[config.mk]
export PLATFORM = ihp-sg13g2
export DESIGN_NAME = image_stream_tx
export DESIGN_NICKNAME = d
export VERILOG_FILES = /design/src/rtl/conv_stream_pkg.sv /design/src/rtl/frame_buffer.sv /design/src/rtl/image_stream_tx.sv
export SDC_FILE = /design/constraint.sdc
export NUM_CORES = 1
export LEC_CHECK = 0
export ABC_AREA = 1
export BUFFER_PORTS_ARGS = -buffer_cell sg13g2_buf_2
export CAP_MARGIN = 20
export CORE_UTILIZATION = 37
export CTS_BUF_LIST = sg13g2_buf_8
export DETAILED_ROUTE_END_ITERATION = 10
export GPL_ROUTABILITY_DRIVEN = 0
export GPL_TIMING_DRIVEN = 1
export HOLD_SLACK_MARGIN = 0.12
export PLACE_DENSITY_LB_ADDON = 0.2
export SETUP_SLACK_MARGIN = 0.2
export SLEW_MARGIN = 20
export SYNTH_ARGS = -nofsm -noshare
export SYNTH_HDL_FRONTEND = slang
export SYNTH_HIERARCHICAL = 1
export SYNTH_SLANG_ARGS = --single-unit
[constraint.sdc]
create_clock -name clk -period 1.9 [get_ports clk]
set_clock_uncertainty 0.05 [all_clocks]
set_input_delay 0.095 -clock clk [delete_from_list [all_inputs] [get_ports clk]]
set_output_delay 0.095 -clock clk [all_outputs]
set_load 0.02 [all_outputs]
[src/rtl/conv_stream_pkg.sv]
// rtl/conv_stream_pkg.sv - shared types and helpers for the conv pixel-stream transmitter
package conv_stream_pkg;

  typedef enum logic [1:0] {
    IDLE   = 2'd0,
    FULL   = 2'd1,
    STREAM = 2'd2,
    FLUSH  = 2'd3
  } tx_state_t;

  function automatic int pixels(input int image_width);
    return image_width * image_width;
  endfunction

endpackage

[src/rtl/frame_buffer.sv]
// rtl/frame_buffer.sv - one-frame pixel store, synchronous write, combinational read
module frame_buffer #(
  parameter int BitSize = 4,
  parameter int Depth   = 64,
  parameter int AddrW   = 6
) (
  input  logic               clk,
  input  logic               we_i,
  input  logic [AddrW-1:0]   waddr_i,
  input  logic [BitSize-1:0] wdata_i,
  input  logic [AddrW-1:0]   raddr_i,
  output logic [BitSize-1:0] rdata_o
);

  logic [BitSize-1:0] mem_q [Depth];

  always_ff @(posedge clk) begin
    if (we_i) begin
      mem_q[waddr_i] <= wdata_i;
    end
  end

  // Read is combinational so the next pixel can be registered without a bubble.
  assign rdata_o = mem_q[raddr_i];

endmodule

[src/rtl/image_stream_tx.sv]
// rtl/image_stream_tx.sv - buffers one frame and streams it with backpressure, then flushes
import conv_stream_pkg::*;

module image_stream_tx #(
  parameter int BitSize     = 4,
  parameter int ImageWidth  = 8,
  parameter int FlushCycles = 448
) (
  input  logic               clk,
  input  logic               res,
  input  logic               ld_valid,
  input  logic [BitSize-1:0] ld_data,
  output logic               ld_ready,
  input  logic               start,
  output logic               tx_valid,
  output logic [BitSize-1:0] tx_data,
  input  logic               tx_ready,
  output logic               busy,
  output logic               done
);

  localparam int Pixels = pixels(ImageWidth);
  localparam int CntW   = $clog2(Pixels + 1);
  localparam int FlW    = (FlushCycles > 0) ? $clog2(FlushCycles + 1) : 1;
  localparam int AddrW  = (Pixels > 1) ? $clog2(Pixels) : 1;
  localparam logic [CntW-1:0] LastPix = CntW'(Pixels - 1);
  localparam logic [FlW-1:0]  LastFl  = FlW'((FlushCycles > 0) ? FlushCycles - 1 : 0);

  tx_state_t          state_q, state_d;
  logic [CntW-1:0]    wr_cnt_q, wr_cnt_d;
  logic [CntW-1:0]    rd_cnt_q, rd_cnt_d;
  logic [FlW-1:0]     fl_cnt_q, fl_cnt_d;
  logic               tx_valid_q, tx_valid_d;
  logic [BitSize-1:0] tx_data_q, tx_data_d;
  logic               busy_q, busy_d;
  logic               done_q, done_d;
  logic               buf_we;
  logic [BitSize-1:0] buf_rdata;

  assign buf_we = (state_q == IDLE) && ld_valid && !res;

  frame_buffer #(
    .BitSize(BitSize),
    .Depth  (Pixels),
    .AddrW  (AddrW)
  ) u_frame_buffer (
    .clk    (clk),
    .we_i   (buf_we),
    .waddr_i(wr_cnt_q[AddrW-1:0]),
    .wdata_i(ld_data),
    .raddr_i(rd_cnt_d[AddrW-1:0]),
    .rdata_o(buf_rdata)
  );

  always_ff @(posedge clk) begin
    if (res) begin
      state_q    <= IDLE;
      wr_cnt_q   <= '0;
      rd_cnt_q   <= '0;
      fl_cnt_q   <= '0;
      tx_valid_q <= 1'b0;
      tx_data_q  <= '0;
      busy_q     <= 1'b0;
      done_q     <= 1'b0;
    end else begin
      state_q    <= state_d;
      wr_cnt_q   <= wr_cnt_d;
      rd_cnt_q   <= rd_cnt_d;
      fl_cnt_q   <= fl_cnt_d;
      tx_valid_q <= tx_valid_d;
      tx_data_q  <= tx_data_d;
      busy_q     <= busy_d;
      done_q     <= done_d;
    end
  end

  always_comb begin
    state_d  = state_q;
    wr_cnt_d = wr_cnt_q;
    rd_cnt_d = rd_cnt_q;
    fl_cnt_d = fl_cnt_q;
    done_d   = 1'b0;
    case (state_q)
      IDLE: begin
        if (ld_valid) begin
          if (wr_cnt_q == LastPix) begin
            state_d  = FULL;
            wr_cnt_d = '0;
          end else begin
            wr_cnt_d = wr_cnt_q + 1'b1;
          end
        end
      end
      FULL: begin
        if (start) begin
          state_d  = STREAM;
          rd_cnt_d = '0;
        end
      end
      STREAM: begin
        if (tx_ready) begin
          if (rd_cnt_q == LastPix) begin
            rd_cnt_d = '0;
            fl_cnt_d = '0;
            // With no flush the frame completes on its last pixel beat.
            if (FlushCycles == 0) begin
              state_d = IDLE;
              done_d  = 1'b1;
            end else begin
              state_d = FLUSH;
            end
          end else begin
            rd_cnt_d = rd_cnt_q + 1'b1;
          end
        end
      end
      FLUSH: begin
        if (tx_ready) begin
          if (fl_cnt_q == LastFl) begin
            state_d  = IDLE;
            fl_cnt_d = '0;
            done_d   = 1'b1;
          end else begin
            fl_cnt_d = fl_cnt_q + 1'b1;
          end
        end
      end
      default: state_d = IDLE;
    endcase
  end

  // Registered outputs are derived from the next state so pixel 0 appears right after start.
  always_comb begin
    tx_valid_d = (state_d == STREAM);
    tx_data_d  = (state_d == STREAM) ? buf_rdata : '0;
    busy_d     = (state_d == STREAM) || (state_d == FLUSH);
  end

  assign ld_ready = (state_q == IDLE);
  assign tx_valid = tx_valid_q;
  assign tx_data  = tx_data_q;
  assign busy     = busy_q;
  assign done     = done_q;

endmodule

==> results.md <==
* R2r worst-path depth at 14
* DRT iter0 DRCs at 574
* Most frequent cell after synthesis: nand2_1
* Io pins at 17
* RSZ-0062 raised after global routing: yes
* Tmin final at 1.980 ns
* Tap cells at 0
* Max-fanout violation count at 0
* Crit. End Element: register
* Reg-to-reg startpoint: rd_cnt_q[2]
* Routed Antenna Nets at 0
* Global-route wire length before repair at 86570 µm
* Post-synth top area cell: dfrbpq_1
* Syn Std Cell Area at 26640 µm²
* Combinational Power Share at 3.2%
* Vias at 12.43k
* # DRC at 0
* Synth cell count leaders: nand2_1 (460), dfrbpq_1 (287), o21ai_1 (274)
* Gr usage total at 8.007%
* CP Buf/Inv Count at 4
* Flop pwr share at 68.2%
* Mapped Cells at 1725
* Worst hold path type: input port to register
* Vias in the first global route at 12.48k
* CTS H-tree lvls at 3
* Largest net degree at the start of global routing at 9
* Failing checks: negative setup slack
* Crit path depth at 14
* Die width at 303.3 µm
* DRT Pass-1 Iters at 4
* Worst skew pair latency at 0.30 ns
* GRT overflow at 0
* CTS max path bufs at 3
* Sequential-to-total area share from yosys stat at 52.78%
* Fill cell count at 4304
* Share of layout cells above drive strength 1 at 12.38%
* Final WL at 56910 µm
* Core footprint at 70870 µm²
* P_sw at 1.888 mW
* Post-synthesis register bit count at 287
* Startpoint types: register
* RR Endpoint: tx_data[0]
* Max-slew headroom at 84.50%
* Slew @ Worst Pin at 0.3885 ns
* CP top delay family: simple AND/OR/NAND/NOR gates
* Crit-path max cell delay at 0.23 ns
* Std-Cell Rows at 70
* Cell mode on critical path: nand3_1
* Avg WL per Cell at 25.61 µm
* CTS tree: done
* Yosys cell types at 28
* Worst setup path end: tx_data[0]
* Max-cap violations at 0
* Crit path cell chain: nand3_1, o21ai_1, nand2_2, buf_1, buf_1, o21ai_1, nand2_1, inv_1, buf_1, nand3_1, nand3_1, nand3_1, nand2_1, nor2b_1
* Area contributors post-synth: dfrbpq_1 (53%), nand2_1 (13%), o21ai_1 (9.3%)
* Reg2reg setup slack at -0.08 ns
* Total chip power at 12.22 mW
* Top FF cell, synth: dfrbpq_1
* Clock network power share at 28.6%
* Setup ws final at -0.07956 ns
* Min-delay src: ld_data[1]
* Ant diodes at 0
* Dpl hpwl at 42860 µm
* Non-Filler Instances at 2222
* Port-buffer cells at 16
* Setup TNS at -0.2018 ns
* DP Area at 29810 µm²
* DIE HEIGHT at 303.3 µm
* Area Overhead vs Synth at 19.64%
* Initial Util at 37.59%
* Setup violators final at 4
* Crit Path Max Fanout at 5
* Hold Fails Final Rpt at 0
* Worst VDD drop at 0.01382 V
* Internal power at 10.33 mW
* Placed instance count at 2149
* Slew Limit Fails at 0
* Yosys warnings at 4
* CP required at 2.02 ns
* PwrDens at 383.4 nW/µm²
* Outcome: complete, but fails checks
* Number of clock sinks at 287
* Initial antenna violation count at 0
* Critical Path AT at 2.10 ns
* Leakage at 2587 nW
* Switching share of power at 15.45%
* Crit share post-route at 104.2%
* Avg Vias per Cell at 5.592
* Synth Area per Inst at 15.44 µm²
* Share of the synthesized area in the top cell type at 52.78%
* Clk root buf: buf_8
* Final Cell Area at 31870 µm²
* Critical path class: register to register
* Cts bufs inserted at 45
* Worst setup path startpoint: rd_cnt_q[2]
* Layout Nets at 2228
* Critical-path top delay cell: nand2_1
* CTS clk-pin slew, worst paths at 0.04 ns
* Peak Freq at 505.2 MHz
* Total die area at 92010 µm²
sequential cells by signal, summed over array words and instances (netlist names):
register / count
done: 1
fl_cnt_q: 9
rd_cnt_q: 7
state_q: 2
tx_data: 4
tx_valid: 1
u_frame_buffer/mem_q: 256
wr_cnt_q: 7
worst min-delay path by stage:
| stage | depth (start not counted) | endpoint | slack (ns) |
|---|---|---|---|
| 3_5_place_dp | 1 | wr_cnt_q[6] | 0.22 |
| 5_1_grt | 3 | u_frame_buffer/mem_q[53][1] | 0.13 |
| 4_1_cts | 3 | u_frame_buffer/mem_q[53][1] | 0.13 |
| 2_1_floorplan | 3 | fl_cnt_q[0] | 0.18 |
| 6_report | 3 | u_frame_buffer/mem_q[53][1] | 0.15 |
| 3_3_place_gp | 1 | wr_cnt_q[6] | 0.22 |
per-stage QoR:
stage | worst slack [ns] | utilization, % | hold WS (ns)
floorplan | 0.2310 | - | 0.1839
global placement | -0.09443 | 42.03 | 0.2195
detailed placement | -0.4321 | 42.06 | 0.2224
CTS | -0.02080 | 44.73 | 0.1336
global route | -0.2106 | 44.97 | 0.1265
finish | -0.07956 | 44.97 | 0.1545
final cells by class:
class / count / area [µm²] / share of cell area (%)
sequential: 287 / 14060 / 44.12
multi-input combinational: 1248 / 10670 / 33.47
timing repair buffer: 257 / 3357 / 10.53
tie: 287 / 2083 / 6.535
clock buffer: 49 / 1156 / 3.626
inverter: 93 / 538.9 / 1.691
clock inverter: 1 / 5.443 / 0.01708
metal layers:
layer,GRT usage (%),wire length [µm],up-vias
Metal3,13.53,26450,172
Metal4,0.07374,1095,0
Metal1,-,-,6599
Metal5,0,0,-
Metal2,18.92,29370,5654
kinds of logic after synthesis:
logic type	Yosys count	synth area share, %
compound gates	326	11.16
simple gates	921	28.50
xor+xnor	1	0.05449
buf+inv	188	7.458
other cells	2	0.05449
flops	287	52.78
what timing repair did:
item,CTS,global route
resized for setup,67,21
setup endpoints to repair,33,260
pin swaps,33,27
hold buffers,4,0
setup buffers,13,6
endpoints found under the hold margin,20,0
placed cells by master, fill, tap and decap left out, drive strengths merged, types with 2 or more instances in the layout:
cell type and n:
inv 94, nor2 59, tiehi 287, nand3b 11, dlygate4sd3 4, dfrbpq 287
nand2b 92, a21oi 49, nand2 531, nor4 2, nor3 31, buf 302
nand3 183, and2 2, o21ai 274, a21o 2, nor2b 9
worst min-delay path, cell delays in order:
cell     delay, ns
buf_2         0.05
inv_1         0.16
o21ai_1       0.12
power by group through the flow:
stage | registers, mW | logic [mW] | clock network (mW)
2_1_floorplan | 8.41 | 0.260 | 0
3_3_place_gp | 8.42 | 0.371 | 0
3_5_place_dp | 8.42 | 0.374 | 0
4_1_cts | 8.33 | 0.382 | 3.53
5_1_grt | 8.33 | 0.450 | 3.78
6_report | 8.33 | 0.393 | 3.49
Power figures use the tool's default switching activity.
